==> src/rtl/object_hit_table.sv <==
// Per-pixel hit tester for a table of scrollable world-space object rectangles.
// Two-stage pipeline: screen->world mapping, then parallel rectangle compare with slot-0 priority.
module object_hit_table #(
    parameter  int N_OBJ = 8,
    parameter  int WX_W  = 12,
    parameter  int SCR_W = 10,
    localparam int IDX_W = (N_OBJ > 1) ? $clog2(N_OBJ) : 1
) (
    input  logic             Clk,
    input  logic             Reset_n,
    input  logic             frame_sync,
    input  logic [WX_W-1:0]  scroll_in,
    input  logic             pix_valid,
    input  logic [SCR_W-1:0] DrawX,
    input  logic [SCR_W-1:0] DrawY,
    input  logic             obj_we,
    input  logic [IDX_W-1:0] obj_idx,
    input  logic             obj_en,
    input  logic [WX_W-1:0]  obj_x,
    input  logic [SCR_W-1:0] obj_y,
    input  logic [SCR_W-1:0] obj_w,
    input  logic [SCR_W-1:0] obj_h,
    output logic             hit,
    output logic [IDX_W-1:0] hit_id,
    output logic [SCR_W-1:0] loc_x,
    output logic [SCR_W-1:0] loc_y,
    output logic             out_valid,
    output logic             overlap_flag
);

    logic             en_q [N_OBJ];
    logic [WX_W-1:0]  x_q  [N_OBJ];
    logic [SCR_W-1:0] y_q  [N_OBJ];
    logic [SCR_W-1:0] w_q  [N_OBJ];
    logic [SCR_W-1:0] h_q  [N_OBJ];

    logic [WX_W-1:0]  scroll_lat;
    logic [WX_W-1:0]  wx1;
    logic [SCR_W-1:0] y1;
    logic             v1;

    logic [N_OBJ-1:0] in_v;
    logic             any_hit;
    logic             multi_hit;
    logic [IDX_W-1:0] win_id;
    logic [SCR_W-1:0] win_lx;
    logic [SCR_W-1:0] win_ly;

    // Object table; out-of-range indices match no slot and are dropped.
    always_ff @(posedge Clk or negedge Reset_n) begin
        if (!Reset_n) begin
            for (int unsigned i = 0; i < N_OBJ; i++) begin
                en_q[i] <= 1'b0;
                x_q[i]  <= '0;
                y_q[i]  <= '0;
                w_q[i]  <= '0;
                h_q[i]  <= '0;
            end
        end else begin
            for (int unsigned i = 0; i < N_OBJ; i++) begin
                if (obj_we && obj_idx == IDX_W'(i)) begin
                    en_q[i] <= obj_en;
                    x_q[i]  <= obj_x;
                    y_q[i]  <= obj_y;
                    w_q[i]  <= obj_w;
                    h_q[i]  <= obj_h;
                end
            end
        end
    end

    always_ff @(posedge Clk or negedge Reset_n) begin
        if (!Reset_n) begin
            scroll_lat <= '0;
            wx1        <= '0;
            y1         <= '0;
            v1         <= 1'b0;
        end else begin
            if (frame_sync)
                scroll_lat <= scroll_in;
            wx1 <= WX_W'(DrawX) + scroll_lat;
            y1  <= DrawY;
            v1  <= pix_valid;
        end
    end

    // Right/bottom edges are summed one bit wider so objects at the world edge do not wrap.
    always_comb begin
        in_v = '0;
        for (int unsigned i = 0; i < N_OBJ; i++) begin
            in_v[i] = en_q[i]
                   && (wx1 >= x_q[i])
                   && ((WX_W+1)'(wx1) < (WX_W+1)'(x_q[i]) + (WX_W+1)'(w_q[i]))
                   && (y1 >= y_q[i])
                   && ((SCR_W+1)'(y1) < (SCR_W+1)'(y_q[i]) + (SCR_W+1)'(h_q[i]));
        end
    end

    // Scan from the highest slot down so the lowest hit index is the one left standing.
    always_comb begin
        any_hit   = 1'b0;
        multi_hit = 1'b0;
        win_id    = '0;
        win_lx    = '0;
        win_ly    = '0;
        for (int unsigned k = 0; k < N_OBJ; k++) begin
            if (in_v[N_OBJ-1-k]) begin
                if (any_hit)
                    multi_hit = 1'b1;
                any_hit = 1'b1;
                win_id  = IDX_W'(N_OBJ-1-k);
                win_lx  = SCR_W'(wx1 - x_q[N_OBJ-1-k]);
                win_ly  = y1 - y_q[N_OBJ-1-k];
            end
        end
    end

    always_ff @(posedge Clk or negedge Reset_n) begin
        if (!Reset_n) begin
            hit          <= 1'b0;
            hit_id       <= '0;
            loc_x        <= '0;
            loc_y        <= '0;
            out_valid    <= 1'b0;
            overlap_flag <= 1'b0;
        end else begin
            out_valid <= v1;
            hit       <= any_hit && v1;
            hit_id    <= (any_hit && v1) ? win_id : '0;
            loc_x     <= (any_hit && v1) ? win_lx : '0;
            loc_y     <= (any_hit && v1) ? win_ly : '0;
            if (frame_sync)
                overlap_flag <= 1'b0;
            else if (multi_hit && v1)
                overlap_flag <= 1'b1;
        end
    end

endmodule

==> config.mk <==
export PLATFORM = asap7
export DESIGN_NAME = object_hit_table
export DESIGN_NICKNAME = d
export VERILOG_FILES = /design/src/rtl/object_hit_table.sv
export SDC_FILE = /design/constraint.sdc
export NUM_CORES = 1
export LEC_CHECK = 0
export BUFFER_PORTS_ARGS = -buffer_cell BUFx2_ASAP7_75t_R
export CAP_MARGIN = 20
export CORE_MARGIN = 2
export CORE_UTILIZATION = 35
export CORNER = WC
export CTS_CLUSTER_DIAMETER = 8
export DETAILED_ROUTE_END_ITERATION = 12
export HOLD_SLACK_MARGIN = 10.0
export SLEW_MARGIN = 20
export SYNTH_ARGS = -nofsm -noshare
export SYNTH_HDL_FRONTEND = slang
export SYNTH_SLANG_ARGS = --single-unit
==> constraint.sdc <==
# times in ps, capacitances in fF
create_clock -name Clk -period 1250 [get_ports Clk]
set_input_delay 62.5 -clock Clk [delete_from_list [all_inputs] [get_ports Clk]]
set_output_delay 62.5 -clock Clk [all_outputs]
set_load 3 [all_outputs]
==> impl_metrics.py, run 1 <==
metrics = {
    "run_status": {
        "outcome": "completed",
    },
    "pwr": {
        "p_comb_frac": 0.591,
        "switchingPower_uw": 843,
        "p_per_area_nw_per_um2": 3640,
        "p_int_uw": 1230,
        "pwr-share-clk": 0.180,
        "switching_share": 0.405,
        "seq_power_share": 0.229,
        "irDropWorstVdd_mv": 1.29,
        "leakage_uw": 5.24,
    },
    "timing": {
        "timing.fmax_ghz": 0.833,
        "drv_slew": 0,
        "skew_ps": 18.8,
        "rsz0062_at_grt": "false",
        "fin_crit_sh": 0.961,
        "hold_viol": 0,
        "maxSlewHeadroom": 0.247,
        "setup_tns_ps": 0,
        "setup_viol": 0,
        "tightestPinTransition_ps": 241,
        "period_minus_slack_ps": 1201,
        "holdWs_ps": 16.3,
    },
    "layout": {
        "drive_above_1_share": 0.399,
        "layout-area-overhead-vs-synth_pct": 10.8,
        "utilization": 0.392,
        "num_antenna_cells": 0,
        "finalNetCount": 4454,
    },
    "floorplanning": {
        "pin_count": 109,
        "rows": 141,
        "fp.dieW_um": 42.4,
        "initial_core_util": 0.354,
        "die_h_um": 42.4,
        "dieArea_um2": 1800,
        "coreArea_um2": 1460,
    },
    "drt": {
        "via_per_inst": 8.20,
        "m2Wirelength_um": 5800,
        "detail_route.wl_per_cell_um": 3.11,
        "first_iter_violations": 1067,
        "drc": 0,
        "dr.pass1.iters": 4,
        "postRouteAntennaNets": 0,
        "wl_m4_um": 1320,
        "route.vias.total": 38331,
        "dr_wl_m3_um": 7080,
        "routed_wl_um": 14500,
    },
    "grt": {
        "use_m4": 0.0156,
        "grt_util_m2": 0.234,
        "grt_pass1_vias": 31719,
        "busiest_layer": "M2",
        "grt_usage": 0.0932,
        "globalRoutem3Util": 0.189,
        "grt_max_degree": 63,
        "grt-ovfl-total": 0,
        "grt_pass1_wl_um": 20600,
    },
    "synthesis": {
        "avgSynthCellArea_um2": 0.138,
        "synthCells": 3748,
        "async_flop_share": 1.00,
        "ys_seq_area_frac": 0.297,
        "synth_area_leaders": "DFFASRHQNx1, XNOR2x2, AO21x1",
        "synth_top_area_frac": 0.297,
        "synth_most_common_cell": "AO21x1",
        "synth_flop_cell": "DFFASRHQNx1",
        "yosys_register_bits": 405,
        "synth_area_um2": 517,
        "yosys-top-cells-count": "AO21x1, DFFASRHQNx1, NOR2x1",
        "ys_types": 51,
        "synth_top_area_cell": "DFFASRHQNx1",
        "yosysWarningCount": 1,
    },
    "setup_path": {
        "path_cells": "OA211x2, OR3x1, MAJx2, OA21x2, OA21x2, MAJx2, MAJx2, FAx1, XNOR2x2, OA22x2, NOR3x1, OR4x1, AOI21x1, OA211x2, OA211x2, NAND2x1, BUFx2, OA22x2, OA211x2, OA21x2",
        "endpoint": "loc_y[1]",
        "critical_path_class": "reg2reg",
        "worst_ep_required_time_ps": 1355,
        "path_common_cell": "OA211x2",
        "reg2regPathDepth": 20,
        "r2r-end": "loc_y[1]",
        "worstSetupEndpointType": "register",
        "arrival_ps": 1306,
        "cp_max_fo": 13,
        "start_kind": "register",
        "cp_slowest_cell": "DFFASRHQNx1",
        "r2r_slack_ps": 49,
        "timing.rr.start": "x_q[61]",
        "slowest_delay_ps": 122,
        "worstSetupStartpoint": "x_q[61]",
    },
    "clock_tree": {
        "h-tree-depth": 2,
        "clk_pin_slew_ps": 22,
        "clock_path_buffers": 3,
        "ctsHoldBuffers": 214,
        "cts_buffers": 43,
        "tritoncts": "built",
        "clock_sinks": 405,
        "ctsRootBufferMaster": "BUFx8",
        "clk_latency_ps": 150,
        "postCtsSetupBuffers": 0,
    },
    "placement": {
        "dp_hpwl_um": 11000,
        "port_buffers": 108,
        "gp_congestion": 0.611,
    },
    "min_path": {
        "min_path_cells": 3,
        "min_path_type": "in2reg",
        "min_from": "obj_idx[0]",
    },
    "flow_run": {
        "cap_violations": 0,
    },
}
## power groups by stage
stage	combinational, uW	sequential, uW	clock (uW)
6_report	1230	477	374
5_1_grt	1270	483	389
3_5_place_dp	1210	479	0
4_1_cts	1220	475	377
2_1_floorplan	1110	408	0
3_3_place_gp	1200	479	0
## layout by cell type, fill, tap and decap left out, types with 95 or more instances in the layout
| master | n |
|---|---|
| TIEHIx1 | 405 |
| INVx1 | 267 |
| DFFASRHQNx1 | 405 |
| NAND2x1 | 113 |
| NOR2x1 | 398 |
| AND2x2 | 97 |
| XOR2x2 | 174 |
| BUFx2 | 377 |
| XNOR2x2 | 293 |
| MAJx2 | 277 |
| AO21x1 | 472 |
| OA21x2 | 100 |
| OR2x2 | 95 |
## cell families (layout without fill, tap and decap cells)
family,Yosys count,count (layout),synth area share
compound gates,1046,1046,0.230
other cells,1,405,0.0000846
simple gates,863,863,0.151
flops,405,405,0.297
xor+xnor,475,475,0.148
fa+ha+maj,363,363,0.104
buf+inv,595,762,0.0707
## how the worst min path moves through the flow
stage	end	slack (ps)
global route	y1[4]	12
detailed placement	y1[2]	69
CTS	y1[8]	11
global placement	y1[8]	69
finish	y_q[41]	16
floorplan	en_q[0]	34
## critical path: cells and delay by family, from the launching register on
kind / cells / cell delay [ps]
compound gates: 10 / 439
simple gates: 4 / 210
buf+inv: 1 / 79
flops: 1 / 122
xor+xnor: 1 / 78
fa+ha+maj: 4 / 223
## layout make-up
| class | count | area, um2 |
|---|---|---|
| Sequential cell | 405 | 154 |
| Clock buffer | 50 | 14.4 |
| Fill cell | 7055 | 887 |
| Clock inverter | 29 | 6.91 |
| Inverter | 274 | 12.1 |
| Tap cell | 353 | 10.3 |
| Tie cell | 405 | 17.7 |
| Multi-Input combinational cell | 2747 | 327 |
| Timing Repair Buffer | 409 | 31.0 |
## per-stage QoR
stage | area (um2) | instances | setup slack, ps | total power (uW)
after floorplan | 534 | 4152 | 115 | 1520
after global placement | 536 | 4379 | 88.0 | 1680
after detailed placement | 536 | 4379 | 76.5 | 1690
after CTS | 573 | 4672 | 60.5 | 2070
after global routing | 573 | 4672 | 26.3 | 2140
final | 573 | 4672 | 49.1 | 2080
## registers in the layout (all words and copies together), names as in the netlist, 3 cells and up
name        cells
en_q            8
h_q            80
hit_id          3
loc_x          10
loc_y          10
scroll_lat     12
w_q            80
wx1            12
x_q            96
y1             10
y_q            80
## metal layers
| layer | share of wire | vias up |
|---|---|---|
| M3 | 0.49 | 2385 |
| M1 | - | 13277 |
| M4 | 0.091 | 189 |
| M2 | 0.40 | 22480 |
| M6 | 0 | 0 |
| M5 | 0.021 | 0 |
| M7 | 0 | - |
(Power assumes the default switching activity.)
==> inputs of run 2 (changes only) <==
--- a/config.mk
+++ b/config.mk
@@ -5,6 +5,7 @@
 export SDC_FILE = /design/constraint.sdc
 export NUM_CORES = 1
 export LEC_CHECK = 0
+export ABC_AREA = 1
 export BUFFER_PORTS_ARGS = -buffer_cell BUFx2_ASAP7_75t_R
 export CAP_MARGIN = 20
 export CORE_MARGIN = 2
@@ -13,6 +14,7 @@
 export CTS_CLUSTER_DIAMETER = 8
 export DETAILED_ROUTE_END_ITERATION = 12
 export HOLD_SLACK_MARGIN = 10.0
+export REMOVE_ABC_BUFFERS = 1
 export SLEW_MARGIN = 20
 export SYNTH_ARGS = -nofsm -noshare
 export SYNTH_HDL_FRONTEND = slang
==> impl_metrics.py, run 2 <==
metrics = {
    "floorplanning": {
        "die_h_um": 43.4,
        "initial_core_util": 0.353,
        "fp.dieW_um": 43.4,
        "rows": 145,
        "coreArea_um2": 1540,
        "dieArea_um2": 1880,
        "pin_count": 109,
    },
    "synthesis": {
        "synth_flop_cell": "DFFASRHQNx1",
        "synth_top_area_cell": "DFFASRHQNx1",
        "synth_most_common_cell": "NOR2x1",
        "synth_area_um2": 543,
        "synth_top_area_frac": 0.283,
        "ys_seq_area_frac": 0.283,
        "synth_area_leaders": "DFFASRHQNx1, NOR2x1, AO21x1",
        "yosys_register_bits": 405,
        "yosys-top-cells-count": "NOR2x1, AO21x1, INVx1",
        "synthCells": 4380,
        "yosysWarningCount": 1,
        "ys_types": 46,
        "async_flop_share": 1.00,
        "avgSynthCellArea_um2": 0.124,
    },
    "drt": {
        "first_iter_violations": 632,
        "detail_route.wl_per_cell_um": 2.57,
        "route.vias.total": 39337,
        "via_per_inst": 7.37,
        "dr.pass1.iters": 5,
        "postRouteAntennaNets": 0,
        "drc": 0,
        "routed_wl_um": 13700,
    },
    "placement": {
        "port_buffers": 108,
        "pre_cts_slack_ps": 147,
        "gp_congestion": 0.608,
        "dp.cells": 5069,
        "dp_hpwl_um": 10500,
    },
    "setup_path": {
        "worst_ep_required_time_ps": 1345,
        "critical_path_class": "reg2reg",
        "cp_max_fo": 18,
        "start_kind": "register",
        "worstSetupEndpointType": "register",
        "arrival_ps": 1223,
    },
    "timing": {
        "maxSlewHeadroom": 0.246,
        "skew_ps": 15.2,
        "setup_tns_ps": 0,
        "drv_slew": 0,
        "timing.fmax_ghz": 0.886,
        "setup_viol": 0,
        "tightestPinTransition_ps": 241,
        "rsz0062_at_grt": "false",
        "holdWs_ps": 26.1,
        "hold_viol": 0,
        "fin_crit_sh": 0.902,
        "setup_ws_ps": 122,
        "period_minus_slack_ps": 1128,
    },
    "pwr": {
        "switchingPower_uw": 907,
        "seq_power_share": 0.221,
        "p_int_uw": 1130,
        "pwr-share-clk": 0.165,
        "irDropWorstVdd_mv": 1.12,
        "p_comb_frac": 0.615,
        "leakage_uw": 5.50,
        "switching_share": 0.444,
        "p_per_area_nw_per_um2": 3420,
    },
    "clock_tree": {
        "h-tree-depth": 2,
        "tritoncts": "built",
        "ctsRootBufferMaster": "BUFx8",
        "clock_sinks": 405,
        "cts_buffers": 41,
        "clock_path_buffers": 3,
        "clk_pin_slew_ps": 21,
        "clk_latency_ps": 140,
    },
    "run_status": {
        "outcome": "completed",
    },
    "layout": {
        "final_cell_mix": "NOR2x1, AO21x1, INVx1",
        "final_common_cell": "NOR2x1",
        "finalNetCount": 5118,
        "drive_above_1_share": 0.257,
        "utilization": 0.388,
        "largest_reg_flops": 96,
        "final_cells": 5341,
        "regMostFlops": "x_q",
        "num_antenna_cells": 0,
        "layout-area-overhead-vs-synth_pct": 9.99,
    },
    "grt": {
        "grt-ovfl-total": 0,
        "grt_pass1_vias": 33227,
        "grt_usage": 0.0849,
        "grt_max_degree": 70,
        "grt_pass1_wl_um": 20100,
    },
    "flow_run": {
        "cap_violations": 0,
    },
    "min_path": {
        "min_path_type": "in2reg",
    },
}
run 2: logic make-up after synthesis:
logic type	count (synthesis)	synth area share
other	1	0.0000806
and+or+nand+nor	1405	0.235
DFF	405	0.283
AOI/OAI and AO/OA	1303	0.255
xor gates and xnor gates	351	0.104
adders and majority gates	128	0.0425
buffers and inverters	787	0.0807
run 2: path summary, 6_finish.rpt:
path | start | end | slack, ps | cells past startpoint
setup reg to reg | x_q[84] | loc_y[3] | 122 | 25
max in group asynchronous | Reset_n | w_q[51] | 974 | 5
min in group asynchronous | Reset_n | y_q[16] | 34 | 4
hold / removal | obj_idx[1] | y_q[41] | 26 | 3
setup / recovery | x_q[84] | loc_y[3] | 122 | 25
hold reg to reg | x_q[11] | x_q[11] | 108 | 2
run 2: stage by stage:
step / area [um2] / power (uW)
6_report: 597 / 2040
5_1_grt: 597 / 2120
4_1_cts: 597 / 2040
3_5_place_dp: 565 / 1690
3_3_place_gp: 565 / 1680
2_1_floorplan: 540 / 1520
run 2: cell type report:
cell class                 instances  area, um2
clock buffer                      53       14.3
timing repair buffer             382       29.0
clock inverter                    19       2.97
fill                            7534        942
sequential                       405        154
inverter                         527       23.5
tap                              363       10.6
multi-input combinational       3187        345
tie                              405       17.7
run 2: repair_timing:
| item | CTS | global route |
|---|---|---|
| setup buffers | 0 | 0 |
| hold buffers | 200 | 0 |
| endpoints found under the hold margin | 439 | 0 |
run 2: metal layers:
metal	vias to the layer above	GRT usage	wire, um
M4	229	0.0141	1090
M1	14623	-	-
M2	22606	0.217	5780
M5	0	0.0155	368
M3	1879	0.166	6490
M6	0	0	0
M7	-	0	0
run 2: power groups by stage:
stage / Sequential (uW) / Combinational [uW] / Clock, uW
2_1_floorplan: 451 / 1070 / 0
3_3_place_gp: 455 / 1230 / 0
3_5_place_dp: 455 / 1240 / 0
4_1_cts: 451 / 1250 / 341
5_1_grt: 458 / 1310 / 351
6_report: 451 / 1260 / 336
run 2: worst max-delay path: stages (launching register included):
cell         delay [ps]
DFFASRHQNx1         118
OR2x2                56
FAx1                 33
INVx1                29
FAx1                 49
INVx1                45
AOI21x1              25
OA21x2               38
NOR2x1               16
OAI21x1              35
NAND2x1              18
AO22x1               50
FAx1                 46
AND2x2               48
NOR2x1               19
AO21x1               42
OR3x1                48
NOR2x1               23
NAND3x1              19
AOI21x1              23
NAND2x1              29
INVx1                28
AOI21x1              22
AOI21x1             101
INVx11               60
AOI21x1              34
==> inputs of run 3 (changes only) <==
==> constraint.sdc (replaced) <==
# times in ps, capacitances in fF
create_clock -name Clk -period 970 [get_ports Clk]
set_input_delay 48.5 -clock Clk [delete_from_list [all_inputs] [get_ports Clk]]
set_output_delay 48.5 -clock Clk [all_outputs]
set_load 3 [all_outputs]
==> impl_metrics.py, run 3 (synthesis results as in run 2) <==
metrics = {
    "run_status": {
        "outcome": "complete, but fails checks",
        "violations": "negative setup slack",
    },
    "setup_path": {
        "start_kind": "register",
        "cp.depth": 23,
        "cp_max_fo": 11,
        "critical_path_class": "reg2reg",
        "path_common_cell": "AOI21x1",
        "arrival_ps": 1090,
        "crit_family": "compound AO/OA/AOI/OAI gates",
        "endpoint": "loc_x[7]",
        "slowest_delay_ps": 102,
        "worstSetupStartpoint": "x_q[64]",
        "r2r_slack_ps": -26,
        "r2r-end": "loc_x[7]",
        "cp_slowest_cell": "DFFASRHQNx1",
        "timing.rr.start": "x_q[64]",
        "reg2regPathDepth": 23,
        "path_cells": "XOR2x2, INVx1, OA21x2, OA211x2, NAND2x1, NAND2x1, AO22x1, FAx1, XNOR2x2, OAI22x1, AND3x1, OR4x1, AOI21x1, OAI21x1, AOI21x1, NAND2x1, BUFx2, INVx2, BUFx2, AO21x1, AOI21x1, OAI21x1, AOI21x1",
        "worstSetupEndpointType": "register",
        "worst_ep_required_time_ps": 1065,
        "worst-path-buf-inv": 4,
    },
    "timing": {
        "hold_viol": 0,
        "drv_slew": 0,
        "fin_crit_sh": 1.03,
        "maxSlewHeadroom": 0.209,
        "tightestPinTransition_ps": 253,
        "period_minus_slack_ps": 996,
        "setup_viol": 21,
        "setup_ws_ps": -25.6,
        "timing.fmax_ghz": 1.00,
        "rsz0062_at_grt": "true",
        "skew_ps": 16.2,
    },
    "drt": {
        "postRouteAntennaNets": 0,
        "detail_route.wl_per_cell_um": 2.54,
        "dr_wl_m3_um": 6730,
        "route.vias.total": 40510,
        "first_iter_violations": 812,
        "m2Wirelength_um": 5910,
        "drc": 0,
        "routed_wl_um": 14100,
        "via_per_inst": 7.30,
        "wl_m4_um": 1150,
        "top_layer": "M5",
        "dr.pass1.iters": 4,
    },
    "grt": {
        "grt-ovfl-total": 0,
        "grt_pass1_vias": 34184,
        "grt_usage": 0.0871,
        "grt_max_degree": 72,
        "grt_pass1_wl_um": 20700,
    },
    "floorplanning": {
        "fp.dieW_um": 43.4,
        "die_h_um": 43.4,
        "coreArea_um2": 1540,
        "rows": 145,
        "dieArea_um2": 1880,
        "initial_core_util": 0.353,
        "pin_count": 109,
    },
    "layout": {
        "layout-area-overhead-vs-synth_pct": 13.5,
        "drive_above_1_share": 0.287,
        "largest_reg_flops": 96,
        "regMostFlops": "x_q",
        "finalNetCount": 5326,
        "final_common_cell": "NOR2x1",
        "final_cell_mix": "NOR2x1, BUFx2, AO21x1",
        "num_antenna_cells": 0,
    },
    "pwr": {
        "leakage_uw": 5.81,
        "switching_share": 0.446,
        "pwr-share-clk": 0.163,
        "p_per_area_nw_per_um2": 4370,
        "seq_power_share": 0.210,
        "switchingPower_uw": 1200,
        "p_comb_frac": 0.627,
        "irDropWorstVdd_mv": 1.53,
        "p_total_uw": 2690,
        "p_int_uw": 1490,
    },
    "clock_tree": {
        "h-tree-depth": 2,
        "ctsRootBufferMaster": "BUFx8",
        "tritoncts": "built",
        "clk_pin_slew_ps": 22,
        "cts_buffers": 40,
        "clock_sinks": 405,
        "clk_latency_ps": 140,
        "clock_path_buffers": 3,
    },
    "placement": {
        "dp_hpwl_um": 10900,
        "gp_congestion": 0.598,
        "pre_cts_slack_ps": -23.3,
        "port_buffers": 108,
    },
    "flow_run": {
        "cap_violations": 0,
    },
    "min_path": {
        "min_path_type": "in2reg",
        "min_from": "obj_w[0]",
        "min_path_cells": 4,
    },
}
[run 3: worst min-delay path by stage]
stage | end | slack, ps
5_1_grt | x_q[72] | 10
6_report | w_q[10] | 15
3_3_place_gp | y1[6] | 55
2_1_floorplan | en_q[0] | 20
3_5_place_dp | y1[5] | 55
4_1_cts | h_q[43] | 10
[run 3: area by class of cell]
type,instances,area [um2]
tap,363,10.6
sequential,405,154
multi-input combinational,3187,345
clock buffer,49,13.5
timing repair inverter,2,0.292
timing repair buffer,589,46.3
clock inverter,23,5.18
tie,405,17.7
inverter,527,23.6
fill,7555,923
[run 3: timing repair]
item                                   4_1_cts  5_1_grt
setup endpoints to repair                   23       25
setup buffers                                3        3
pin swaps                                    8        4
endpoints found under the hold margin      433        6
hold buffers                               257        5
gates cloned                                 2        0
[run 3: per-stage QoR]
stage | instance area (um2) | instances | hold slack (ps) | setup TNS, ps | utilization
floorplan | 540 | 4524 | 20.3 | -6622 | -
detailed placement | 577 | 5207 | 55.4 | -329 | 0.375
CTS | 615 | 5541 | 10.1 | -197 | 0.400
global route | 616 | 5550 | 10.2 | -1293 | 0.400
global placement | 576 | 5205 | 55.2 | -361 | 0.375
finish | 616 | 5550 | 15.3 | -280 | 0.400
[run 3: per-layer routing]
layer / vias to the layer above / track usage
M1: 15039 / -
M2: 23207 / 0.225
M3: 2084 / 0.173
M4: 180 / 0.0134
M5: 0 / 0.0125
M6: 0 / 0
M7: - / 0
[run 3: power by group through the flow]
stage	sequential [uW]	clock [uW]	combinational, uW
final	565	438	1690
after global routing	573	457	1760
after CTS	565	442	1680
after detailed placement	570	0	1650
after global placement	570	0	1640
after floorplan	581	0	1370
[run 3: worst min-delay path, cell delays in order]
cell and delay (ps):
BUFx2 23, BUFx2 27, BUFx2 41, AO21x1 38
